### src/rtl/mem_stage.sv
// Memory stage: turns LOAD/STORE ops into a sequence of single-byte transfers
// on a byte-wide memory port, stalling upstream until the access finishes, then
// presents the assembled load result (or a null writeback for stores) for one cycle.
module mem_stage (
    input  logic        clk,
    input  logic        rst,
    input  logic [6:0]  op_i,
    input  logic [2:0]  funct3_i,
    input  logic [31:0] mem_addr_i,
    input  logic [31:0] reg_i,
    input  logic [4:0]  wd_i,
    input  logic        wreg_i,
    input  logic [31:0] wdata_i,
    output logic        stallreq_o,
    output logic [4:0]  wd_o,
    output logic        wreg_o,
    output logic [31:0] wdata_o,
    output logic        mem_req_o,
    output logic        mem_we_o,
    output logic [31:0] mem_addr_o,
    output logic [7:0]  mem_wdata_o,
    input  logic [7:0]  mem_rdata_i,
    input  logic        mem_ready_i
);

    localparam logic [6:0] OP_LOAD  = 7'b0000011;
    localparam logic [6:0] OP_STORE = 7'b0100011;

    typedef enum logic [1:0] {IDLE, ACCESS, DONE} state_t;

    // Fields captured at accept time and held for the whole access.
    typedef struct packed {
        logic        is_store;
        logic [2:0]  funct3;
        logic [31:0] addr;
        logic [31:0] sdata;
        logic [4:0]  wd;
        logic        wreg;
    } req_t;

    state_t      state_q, state_d;
    req_t        req_q, req_d;
    logic [1:0]  idx_q, idx_d;
    logic [31:0] buf_q, buf_d;

    logic        is_load, is_store, ld_ok, st_ok;
    logic [1:0]  last_idx;
    logic [31:0] ld_result;

    // Opcode / funct3 decode of the incoming EX op.
    always_comb begin
        is_load  = (op_i == OP_LOAD);
        is_store = (op_i == OP_STORE);
        ld_ok    = is_load && (funct3_i == 3'b000 || funct3_i == 3'b001 ||
                               funct3_i == 3'b010 || funct3_i == 3'b100 ||
                               funct3_i == 3'b101);
        st_ok    = is_store && (funct3_i == 3'b000 || funct3_i == 3'b001 ||
                                funct3_i == 3'b010);
    end

    // Index of the final byte for the latched size, plus load result extension.
    always_comb begin
        case (req_q.funct3[1:0])
            2'b00:   last_idx = 2'd0;
            2'b01:   last_idx = 2'd1;
            default: last_idx = 2'd3;
        endcase
        case (req_q.funct3)
            3'b000:  ld_result = {{24{buf_q[7]}}, buf_q[7:0]};
            3'b001:  ld_result = {{16{buf_q[15]}}, buf_q[15:0]};
            3'b100:  ld_result = {24'b0, buf_q[7:0]};
            3'b101:  ld_result = {16'b0, buf_q[15:0]};
            default: ld_result = buf_q;
        endcase
    end

    // Next-state and output logic; reset forces every output low.
    always_comb begin
        state_d     = state_q;
        req_d       = req_q;
        idx_d       = idx_q;
        buf_d       = buf_q;
        stallreq_o  = 1'b0;
        wd_o        = 5'b0;
        wreg_o      = 1'b0;
        wdata_o     = 32'b0;
        mem_req_o   = 1'b0;
        mem_we_o    = 1'b0;
        mem_addr_o  = 32'b0;
        mem_wdata_o = 8'b0;

        case (state_q)
            IDLE: begin
                if (ld_ok || st_ok) begin
                    stallreq_o     = 1'b1;
                    req_d.is_store = is_store;
                    req_d.funct3   = funct3_i;
                    req_d.addr     = mem_addr_i;
                    req_d.sdata    = reg_i;
                    req_d.wd       = wd_i;
                    req_d.wreg     = wreg_i;
                    idx_d          = 2'd0;
                    buf_d          = 32'b0;
                    state_d        = ACCESS;
                end else if (!is_load && !is_store) begin
                    wd_o    = wd_i;
                    wreg_o  = wreg_i;
                    wdata_o = wdata_i;
                end
                // Memory op with an illegal size: squash to a null writeback.
            end
            ACCESS: begin
                stallreq_o  = 1'b1;
                mem_req_o   = 1'b1;
                mem_we_o    = req_q.is_store;
                mem_addr_o  = req_q.addr + {30'b0, idx_q};
                mem_wdata_o = req_q.sdata[{idx_q, 3'b000} +: 8];
                if (mem_ready_i) begin
                    if (!req_q.is_store)
                        buf_d[{idx_q, 3'b000} +: 8] = mem_rdata_i;
                    idx_d = idx_q + 2'd1;
                    if (idx_q == last_idx)
                        state_d = DONE;
                end
            end
            DONE: begin
                wd_o = req_q.wd;
                if (!req_q.is_store) begin
                    wreg_o  = req_q.wreg;
                    wdata_o = ld_result;
                end
                state_d = IDLE;
            end
            default: state_d = IDLE;
        endcase

        if (rst) begin
            stallreq_o  = 1'b0;
            wd_o        = 5'b0;
            wreg_o      = 1'b0;
            wdata_o     = 32'b0;
            mem_req_o   = 1'b0;
            mem_we_o    = 1'b0;
            mem_addr_o  = 32'b0;
            mem_wdata_o = 8'b0;
        end
    end

    // State, latched request, byte index and read buffer.
    always_ff @(posedge clk) begin
        if (rst) begin
            state_q <= IDLE;
            req_q   <= '0;
            idx_q   <= 2'd0;
            buf_q   <= 32'b0;
        end else begin
            state_q <= state_d;
            req_q   <= req_d;
            idx_q   <= idx_d;
            buf_q   <= buf_d;
        end
    end

endmodule
### config.mk
export PLATFORM = ihp-sg13g2
export DESIGN_NAME = mem_stage
export DESIGN_NICKNAME = d
export VERILOG_FILES = /design/src/rtl/mem_stage.sv
export SDC_FILE = /design/constraint.sdc
export NUM_CORES = 1
export LEC_CHECK = 0
export ABC_AREA = 1
export BUFFER_PORTS_ARGS = -buffer_cell sg13g2_buf_2
export CAP_MARGIN = 15
export CELL_PAD_IN_SITES_DETAIL_PLACEMENT = 0
export CELL_PAD_IN_SITES_GLOBAL_PLACEMENT = 1
export CORE_MARGIN = 20
export CORE_UTILIZATION = 30
export CTS_BUF_LIST = sg13g2_buf_4 sg13g2_buf_8
export CTS_CLUSTER_DIAMETER = 50
export DETAILED_ROUTE_END_ITERATION = 10
export PLACE_DENSITY_LB_ADDON = 0.15
export RECOVER_POWER = 50
export SLEW_MARGIN = 25
export SYNTH_ARGS = -nofsm -noshare
export SYNTH_HDL_FRONTEND = slang
export SYNTH_SLANG_ARGS = --single-unit
### constraint.sdc
create_clock -name clk -period 3.97 [get_ports clk]
set_input_delay 0.9925 -clock clk [delete_from_list [all_inputs] [get_ports clk]]
set_output_delay 0.9925 -clock clk [all_outputs]
set_load 0.01 [all_outputs]
# Word-level counts from Yosys, hierarchy flattened
# Index checks and enable logic that the tools add are counted.
[word_totals]
regBits = 110
in_bits = 123
output_inout_bits = 81
wordCells = 90
[classes]
addsub = 3
eq_ne = 17
n_shift = 3
n_mux = 39
n_reduce_logical = 19
[op_table]
columns = ["cell", "count"]
rows = [
  ["32-bit 2-to-1 mux", 9],
  ["32-bit one-hot mux with 2 select lines", 2],
  ["32-bit one-hot mux with 4 select lines", 1],
  ["32-bit by 2-bit adder with 32-bit output", 1],
  ["32-bit bitwise mux", 1],
  ["8-bit by 7-bit variable shift with 32-bit output (first input constant)", 1],
  ["32-bit by 6-bit variable part select with 8-bit output", 1],
  ["8-bit by 7-bit variable part select with 32-bit output", 1],
  ["8-bit 2-to-1 mux", 2],
  ["5-bit 2-to-1 mux", 3],
  ["3-bit equality test (second input constant)", 4],
  ["2-bit one-hot mux with 2 select lines", 3],
  ["1-bit 2-to-1 mux", 10],
  ["2-bit 2-to-1 mux", 5],
  ["5-bit one-hot mux with 2 select lines", 1],
  ["2-bit != test (second input constant)", 4],
  ["7-bit by 2-bit equality test with 1-bit output (second input constant)", 1],
  ["7-bit by 6-bit equality test with 1-bit output (second input constant)", 1],
  ["5-bit negator with 7-bit output", 1],
  ["3-bit by 1-bit equality test with 1-bit output (second input constant)", 2],
  ["3-bit logical NOT", 2],
  ["3-bit AND reduction", 2],
  ["1-bit logical OR", 5],
  ["2-bit by 1-bit equality test with 1-bit output (second input constant)", 2],
  ["11 further kinds", 16],
]

# Depth between registers and ports, before layout
# Gate-level depths: netlist of run 1.
[depth]
word_depth = 10
ltp_mapped = 15
depth_no_buf = 14

# Least setup slack after synthesis of run 1
# OpenSTA, ideal clock, no wires.
[synth_timing]
kind = "input to output"
startpoint = "input op_i[2]"
endpoint = "output wdata_o[11]"
arrival_ps = 1725
t_required_ps = 2978
setup_slack_ps = 1253
cell_stages = 8
path_buffers = 2
path_cell_list = "nor2_1 -> nand3_1 -> nor3_1 -> nor2_1 -> buf_1 -> buf_1 -> nand2_1 -> a21oi_1"
[synth_between]
elab_chain_len = 7
elab_cells_between_ends = 12
classes_between = "eq/ne (2); mux (4); reduce/logical (6)"
[synth_lines]
columns = ["item", "line", "rtl"]
rows = [
  ["start, declared", "7", "input logic [6:0] op_i,"],
  ["7-bit by 2-bit equality test with 1-bit output or 7-bit by 6-bit equality test with 1-bit output (tied branches)", "52, 53", ""],
  ["1-bit logical NOT", "105", "end else if (!is_load && !is_store) begin"],
  ["1-bit logical AND", "105", ""],
  ["32-bit 2-to-1 mux", "105", ""],
  ["32-bit 2-to-1 mux (*)", "94", "if (ld_ok || st_ok) begin"],
  ["32-bit one-hot mux with 2 select lines (*)", "92", "case (state_q)"],
  ["32-bit 2-to-1 mux (*)", "137", "if (rst) begin"],
  ["end, declared", "17", "output logic [31:0] wdata_o,"],
]
# Every way passes the cells marked *; elsewhere a longest branch is shown, timed or not.

# Worst setup path in the final report of run 1
[layout_timing]
startpoint = "register idx_q[1]"
endpoint = "output mem_addr_o[29]"
[layout_between]
elab_chain_len = 3
[layout_lines]
columns = ["item", "line", "rtl"]
rows = [
  ["start, declared", "43", "logic [1:0] idx_q, idx_d;"],
  ["start signal, assigned", "159", "idx_q <= idx_d;"],
  ["32-bit by 2-bit adder with 32-bit output", "116", "mem_addr_o = req_q.addr + {30'b0, idx_q};"],
  ["32-bit 2-to-1 mux", "92", ""],
  ["32-bit 2-to-1 mux", "137", ""],
  ["end, declared", "20", "output logic [31:0] mem_addr_o,"],
]
# Every way passes these cells.

==> results of run 1 <==
==> flip-flops by register name (all words and copies together) (netlist names) <==
name / count
state_q: 2
idx_q: 2
buf_q: 32
req_q: 74
==> synthesized netlist by cell type (all sizes together) <==
library cell  number
and3               8
xnor2              2
tiehi              1
and2               2
nand2b             2
o21ai            108
nand2             79
a21oi            120
or2                1
a221oi             1
buf               62
nand4              6
nor2b              4
a22oi             61
dfrbpq           110
nand3              9
nor3              37
inv              124
nor4               2
nor2              91
==> power groups by stage <==
stage | clock, mW | combinational (mW) | sequential [mW]
finish | 0.586 | 0.129 | 1.51
global route | 0.647 | 0.146 | 1.51
CTS | 0.610 | 0.130 | 1.51
detailed placement | 0 | 0.130 | 1.52
global placement | 0 | 0.130 | 1.52
floorplan | 0 | 0.0566 | 1.52
==> logic make-up (layout without fill, tap and decap cells) <==
| family | after synthesis | in the layout | share of synthesized area (%) |
|---|---|---|---|
| AND/OR/NAND/NOR | 241 | 241 | 17.3 |
| XOR/XNOR | 2 | 2 | 0.257 |
| buffers and inverters | 186 | 425 | 10.3 |
| other | 1 | 110 | 0.0643 |
| AO/OA/AOI/OAI | 290 | 290 | 24.3 |
| flip-flops | 110 | 110 | 47.8 |
==> worst paths after layout <==
| path | depth (start not counted) | slack (ps) | startpoint | to |
|---|---|---|---|---|
| setup / recovery | 13 | 570 | idx_q[1] | mem_addr_o[29] |
| setup reg to reg | 12 | 2300 | state_q[0] | buf_q[3] |
| hold reg to reg | 2 | 290 | req_q[1] | req_q[1] |
| hold / removal | 2 | 290 | req_q[1] | req_q[1] |
==> stage by stage <==
stage | instances | area (sq um) | setup WS, ps | hold slack [ps]
global route | 1178 | 14400 | 265 | 303
CTS | 1178 | 14400 | 513 | 290
detailed placement | 1159 | 14000 | 723 | 280
global placement | 1159 | 14000 | 747 | 277
floorplan | 939 | 12100 | 1250 | 266
finish | 1178 | 14400 | 570 | 288
==> worst max-delay path: cells and delay by family, from the launching register on <==
kind	cells	cell delay, ps
AND/OR/NAND/NOR	11	1650
flip-flops	1	250
buffers and inverters	1	90
AO/OA/AOI/OAI	1	170
==> cell type report <==
| class | instances | area, sq um |
|---|---|---|
| fillers | 2502 | 22100 |
| flip-flops and latches | 110 | 5390 |
| multi-input cells | 533 | 4730 |
| repair buffers | 282 | 2410 |
| tie cells | 110 | 798 |
| inverters | 124 | 675 |
| clock buffers | 17 | 401 |
| clock inverters | 2 | 10.9 |
==> routing by layer <==
metal   vias to the layer above  GRT usage [%]
Metal4                        2         0.0399
Metal1                     3443              -
Metal5                        -              0
Metal3                       44           11.6
Metal2                     2701           18.2
==> reports/metrics.yaml, run 1 <==
postCtsSetupBuffers: 0
nNetsFinal: 1301
clock-sinks: 110
layout-drive-gt1-share_pct: 18.8
cp_common_cell: "nor3_2"
cts_tree: "built"
wl_metal4_um: 275
dp_hpwl_mm: 24.8
first_pass_iters: 4
slew_violations: 0
hold_viol: 0
cts_buffer_depth: 2
total_power_mw: 2.22
p_per_area_nw_per_um2: 154
violations: "max-fanout violations"
tap_cells: 0
place_congestion: 0.548
worst-path-max-fanout: 7
area_growth_pct: 27.7
swShare_pct: 15.5
start_kind: "register"
p_clk_share_pct: 26.4
synth_top_area_share_pct: 47.8
finalCriticalPeriod_ps: 3400
route.final.wire_length_mm: 30.0
vias_per_cell: 5.25
critPathKind: "register to output port"
min_path_type: "register to register"
comb_power_share_pct: 5.8
worstPathCellList: "nor2_1, o21ai_1, nand4_1, nor3_2, nand4_1, nor3_2, nand3_1, nor3_2, nand3_1, nand2_1, nand2_1, nor2b_2, buf_2"
clkTransAtPathRegs_ps: 30
final_util_pct: 39.4
drcViolationCount: 0
gr-total-overflow: 0
wl_metal2_mm: 16.6
die_y_um: 234
drt_iter0_drc: 266
tns_ps: 0
tritoncts.num_buffers: 17
antenna_found_initial: 0
cts_resized: 0
h-tree-depth: 4
clk_latency_ps: 240
skew_ps: 2.68
syn_area_sq_um: 11300
vias: 6190
slowest_stage: "dfrbpq_1"
slew_headroom_pct: 70.4
required_ps: 2980
synthTopCellsByArea: "dfrbpq_1, a21oi_1, o21ai_1"
yosys_warnings: 1
synth_top_cell_by_area: "dfrbpq_1"
portBuffers: 203
cellLeakagePower_nw: 1410
diodes: 0
end_kind: "output port"
avgSynthCellArea_sq_um: 13.6
grt_pass1_wl_mm: 45.4
wl_metal3_mm: 13.1
rsz0062_at_grt: "false"
ios: 204
synth_seq_cells: 110
worstMarginPinSlew_ps: 742
initial_core_util_pct: 30.9
switchingPower_mw: 0.345
intPower_mw: 1.88
track_usage_pct: 7.28
fin_crit_sh_pct: 85.6
final_common_cell: "buf_2"
status: "finished with violations"
finalSetupViolCount: 0
hold_buffers: 0
drv_fanout: 1
wire_per_inst_um: 25.5
die_w_um: 234
coreArea_sq_um: 36600
pwr-share-seq_pct: 67.8
synthCells: 830
synth-seq-area-share_pct: 47.8
drv_cap: 0
dieArea_sq_um: 54700
row_count: 50
slowest_delay_ps: 250
grt_pass1_vias: 6706
clk_root_buffer_cell: "buf_8"
clock.fmax_mhz: 294
ir_drop_uv: 2260
synth.distinct_cells: 25
top_layer: "Metal5"
final_cell_mix: "buf_2, inv_1, a21oi_1"
arrival_ps: 2410
grt_start_max_net_pins: 17
ant_nets: 0
(Power assumes the default switching activity.)
==> inputs of run 2 (changes only) <==
CORE_UTILIZATION = 40   (was 30)
==> reports/metrics.yaml, run 2 (synthesis results as in run 1) <==
status: "finished with violations"  # unchanged
violations: "max-fanout violations"  # unchanged
clk_root_buffer_cell: "buf_8"  # unchanged
drcViolationCount: 0  # unchanged
diodes: 0  # unchanged
clock-sinks: 110  # unchanged
place_area_sq_um: 14000  # about the same
total_power_mw: 2.22  # about the same
first_pass_iters: 4  # unchanged
rsz0062_at_grt: "false"  # unchanged
cts_buffer_depth: 2  # unchanged
ant_nets: 0  # unchanged
coreArea_sq_um: 27200  # was 36600 sq um
worst_r2r_endpoint: "buf_q[27]"  # was buf_q[3]
start_kind: "register"  # unchanged
end_kind: "output port"  # unchanged
dp_hpwl_mm: 23.3  # was 24.8 mm
gr-total-overflow: 0  # unchanged
r2r-start: "state_q[0]"  # unchanged
postCtsSetupBuffers: 0  # unchanged
nNetsFinal: 1302  # was 1301
clkTransAtPathRegs_ps: 30  # about the same
antenna_found_initial: 0  # unchanged
final_cell_mix: "buf_2, inv_1, a21oi_1"  # unchanged
layout-drive-gt1-share_pct: 18.9  # was 18.8%
min_from: "req_q[17]"  # was req_q[1]
vias: 6356  # was 6190
place_congestion: 0.536  # was 0.548
tritoncts.num_buffers: 17  # unchanged
area_growth_pct: 27.8  # was 27.7%
dieArea_sq_um: 43200  # was 54700 sq um
cellLeakagePower_nw: 847  # was 1410 nW
hold_viol: 0  # unchanged
min_path_cells: 2  # unchanged
hold_buffers: 0  # unchanged
skew_ps: 5.01  # was 2.68 ps
slew_violations: 0  # unchanged
reg2reg_depth: 12  # unchanged
clk_latency_ps: 240  # about the same
grt_start_max_net_pins: 17  # unchanged
die_w_um: 208  # was 234 um
wl_metal2_mm: 14.5  # was 16.6 mm
wl_metal3_mm: 13.2  # was 13.1 mm
vias_per_cell: 5.39  # was 5.25
worstHoldEndpoint: "req_q[17]"  # was req_q[1]
portBuffers: 203  # unchanged
cts_resized: 0  # unchanged
stdcell_area_sq_um: 14400  # about the same
h-tree-depth: 4  # unchanged
arrival_ps: 2430  # was 2410 ps
grt_pass1_wl_mm: 42.7  # was 45.4 mm
ios: 204  # unchanged
row_count: 43  # was 50
largest_reg_flops: 74  # unchanged
drt_iter0_drc: 225  # was 266
p_per_area_nw_per_um2: 154  # about the same
slew_headroom_pct: 77.9  # was 70.4%
initial_core_util_pct: 41.4  # was 30.9%
tap_cells: 0  # unchanged
route.final.wire_length_mm: 28.1  # was 30.0 mm
top_register: "req_q"  # unchanged
drv_fanout: 1  # unchanged
fin_crit_sh_pct: 86.2  # was 85.6%
wl_metal4_um: 517  # was 275 um
grt_pass1_vias: 6727  # was 6706
worstMarginPinSlew_ps: 554  # was 742 ps
required_ps: 2980  # about the same
drv_cap: 0  # unchanged
reg2reg_slack_ps: 2350  # was 2300 ps
cts_tree: "built"  # unchanged
ir_drop_uv: 3870  # was 2260 uV
tns_ps: 0  # unchanged
track_usage_pct: 8.68  # was 7.28%
finalSetupViolCount: 0  # unchanged
clock.fmax_mhz: 292  # was 294 MHz
wire_per_inst_um: 23.9  # was 25.5 um
final_common_cell: "buf_2"  # unchanged
critPathKind: "register to output port"  # unchanged
min_path_type: "register to register"  # unchanged
die_y_um: 208  # was 234 um
finalCriticalPeriod_ps: 3420  # was 3400 ps
worst-path-max-fanout: 7  # unchanged
reg_top3: "req_q x74, buf_q x32"  # unchanged
==> run 2: where the power goes <==
group	internal [mW]	switching, mW
combinational	0.0572	0.0720
clock	0.314	0.264
sequential	1.51	0.00232
==> run 2: cell type report <==
type | instances | area, sq um
fill | 1673 | 12800
sequential | 110 | 5390
multi-input combinational | 533 | 4730
timing repair buffer | 283 | 2420
tie | 110 | 798
inverter | 124 | 675
clock buffer | 17 | 401
clock inverter | 2 | 10.9
==> run 2: metrics by stage <==
step	util, %	instances	setup WS [ps]	hold slack [ps]
finish	53.0	1179	548	287
global route	53.0	1179	189	302
CTS	53.0	1179	523	290
detailed placement	51.5	1160	734	280
global placement	51.5	1160	752	276
floorplan	-	939	1250	266
==> run 2: layer usage <==
layer / vias up / global-route usage [%] / part of all wire [%]
Metal5: - / 0 / 0.025
Metal4: 2 / 0 / 1.8
Metal3: 81 / 14.6 / 47
Metal2: 2820 / 20.8 / 51
Metal1: 3453 / - / -
==> run 2: how the worst max path moves through the flow <==
stage	startpoint	to	slack [ps]	cells after the start
2_1_floorplan	op_i[2]	wdata_o[11]	1250	8
3_5_place_dp	op_i[2]	wdata_o[20]	730	10
6_report	idx_q[1]	mem_addr_o[29]	550	13
5_1_grt	idx_q[1]	mem_addr_o[26]	190	13
4_1_cts	idx_q[1]	mem_addr_o[29]	520	13
3_3_place_gp	op_i[2]	wdata_o[18]	750	10
==> run 2: worst max-delay path, cell delays in order, from the launching register on <==
cell and delay, ps:
dfrbpq_1 260, nor2_1 90, o21ai_1 190, nand4_1 240, nor3_2 160, nand4_1 210, nor3_2 190, nand3_1 260
nor3_2 220, nand3_1 130, nand2_1 50, nand2_1 60, nor2b_2 50, buf_2 90
==> inputs of run 3 (changes only) <==
REMOVE_ABC_BUFFERS = 1   (was unset)
==> reports/metrics.yaml, run 3 (synthesis results as in run 1) <==
status: "finished with violations"  # unchanged
violations: "max-fanout violations"  # unchanged
grt_start_max_net_pins: 17  # unchanged
ios: 204  # unchanged
clk_latency_ps: 230  # was 240 ps
rsz0062_at_grt: "false"  # unchanged
clock.fmax_mhz: 295  # was 292 MHz
grt_pass1_wl_mm: 41.6  # was 42.7 mm
cellLeakagePower_nw: 847  # about the same
die_w_um: 208  # unchanged
min_path_type: "register to register"  # unchanged
grt_pass1_vias: 6540  # was 6727
hold_viol: 0  # unchanged
dieArea_sq_um: 43200  # unchanged
clock-sinks: 110  # unchanged
worstMarginPinSlew_ps: 462  # was 554 ps
first_pass_iters: 4  # unchanged
fin_crit_sh_pct: 85.3  # was 86.2%
clk_root_buffer_cell: "buf_8"  # unchanged
finalCriticalPeriod_ps: 3390  # was 3420 ps
vias_per_cell: 5.30  # was 5.39
cts_buffer_depth: 2  # unchanged
tritoncts.num_buffers: 17  # unchanged
diodes: 0  # unchanged
dp_hpwl_mm: 23.0  # was 23.3 mm
end_kind: "output port"  # unchanged
vias: 6249  # was 6356
portBuffers: 203  # unchanged
largest_reg_flops: 74  # unchanged
pwr-share-seq_pct: 68.1  # about the same
top_register: "req_q"  # unchanged
die_y_um: 208  # unchanged
cts_resized: 0  # unchanged
antenna_found_initial: 0  # unchanged
postCtsSetupBuffers: 0  # unchanged
initial_core_util_pct: 41.4  # unchanged
swShare_pct: 15.2  # about the same
place_congestion: 0.553  # was 0.536
start_kind: "register"  # unchanged
required_ps: 2980  # about the same
p_clk_share_pct: 26.1  # about the same
finalSetupViolCount: 0  # unchanged
hold_buffers: 0  # unchanged
drv_fanout: 1  # unchanged
drcViolationCount: 0  # unchanged
critPathKind: "register to output port"  # unchanged
tns_ps: 0  # unchanged
hold_slack_ps: 287  # about the same
slew_violations: 0  # unchanged
switchingPower_mw: 0.338  # about the same
final_common_cell: "buf_2"  # unchanged
nNetsFinal: 1302  # unchanged
coreArea_sq_um: 27200  # unchanged
tap_cells: 0  # unchanged
comb_power_share_pct: 5.8  # about the same
final_cell_mix: "buf_2, inv_1, a21oi_1"  # unchanged
cts_tree: "built"  # unchanged
route.final.wire_length_mm: 27.6  # was 28.1 mm
track_usage_pct: 8.43  # was 8.68%
p_per_area_nw_per_um2: 154  # about the same
drt_iter0_drc: 196  # was 225
reg_top3: "req_q x74, buf_q x32"  # unchanged
worst-path-max-fanout: 7  # unchanged
row_count: 43  # unchanged
h-tree-depth: 4  # unchanged
reg2reg_slack_ps: 2330  # was 2350 ps
ir_drop_uv: 2980  # was 3870 uV
skew_ps: 2.44  # was 5.01 ps
ant_nets: 0  # unchanged
arrival_ps: 2390  # was 2430 ps
intPower_mw: 1.88  # about the same
drv_cap: 0  # unchanged
slew_headroom_pct: 81.6  # was 77.9%
wire_per_inst_um: 23.4  # was 23.9 um
layout-drive-gt1-share_pct: 19.1  # was 18.9%
area_growth_pct: 27.8  # about the same
clkTransAtPathRegs_ps: 30  # about the same
gr-total-overflow: 0  # unchanged
-- run 3: final cells by class --
| class | count | area (sq um) |
|---|---|---|
| clock inverters | 2 | 10.9 |
| multi-input cells | 533 | 4730 |
| flip-flops and latches | 110 | 5390 |
| tie cells | 110 | 798 |
| clock buffers | 17 | 401 |
| repair buffers | 283 | 2420 |
| fillers | 1661 | 12800 |
| inverters | 124 | 675 |
-- run 3: power by group through the flow --
stage / logic (mW) / clock network, mW / registers, mW
floorplan: 0.0531 / 0 / 1.52
global placement: 0.128 / 0 / 1.52
detailed placement: 0.128 / 0 / 1.52
CTS: 0.128 / 0.593 / 1.51
global route: 0.144 / 0.632 / 1.51
finish: 0.129 / 0.578 / 1.51
-- run 3: layer usage --
layer	part of all wire, %	routed length [um]	GRT usage [%]	vias up
Metal5	0	0	0	-
Metal4	1.0	282	0	0
Metal3	45	12500	14.1	55
Metal2	54	14800	20.3	2746
Metal1	-	-	-	3448
-- run 3: worst paths after layout --
path,startpoint,endpoint,cells past startpoint
worst min-delay path,req_q[13],req_q[13],2
worst min register to register,req_q[13],req_q[13],2
worst max-delay path,idx_q[0],mem_addr_o[29],13
worst max register to register,state_q[0],buf_q[30],12
-- run 3: worst max-delay path: stages (launching register included) --
cell      delay [ps]
dfrbpq_1         260
nand2_2           80
o21ai_1          170
nand4_1          230
nor3_2           170
nand4_1          200
nor3_2           210
nand3_1          240
nor3_2           210
nand3_1          140
nand2_1           60
nand2_1           60
nor2b_2           50
buf_2             90
-- run 3: through the flow --
stage          setup slack [ps]  utilization (%)  instances  instance area [sq um]  total power, mW
3_3_place_gp                762             51.5       1160                  14000             1.65
3_5_place_dp                768             51.5       1160                  14000             1.65
4_1_cts                     565             53.0       1179                  14400             2.23
6_report                    585             53.0       1179                  14400             2.22
5_1_grt                     247             53.0       1179                  14400             2.28
2_1_floorplan              -826                -        877                  11600             1.58
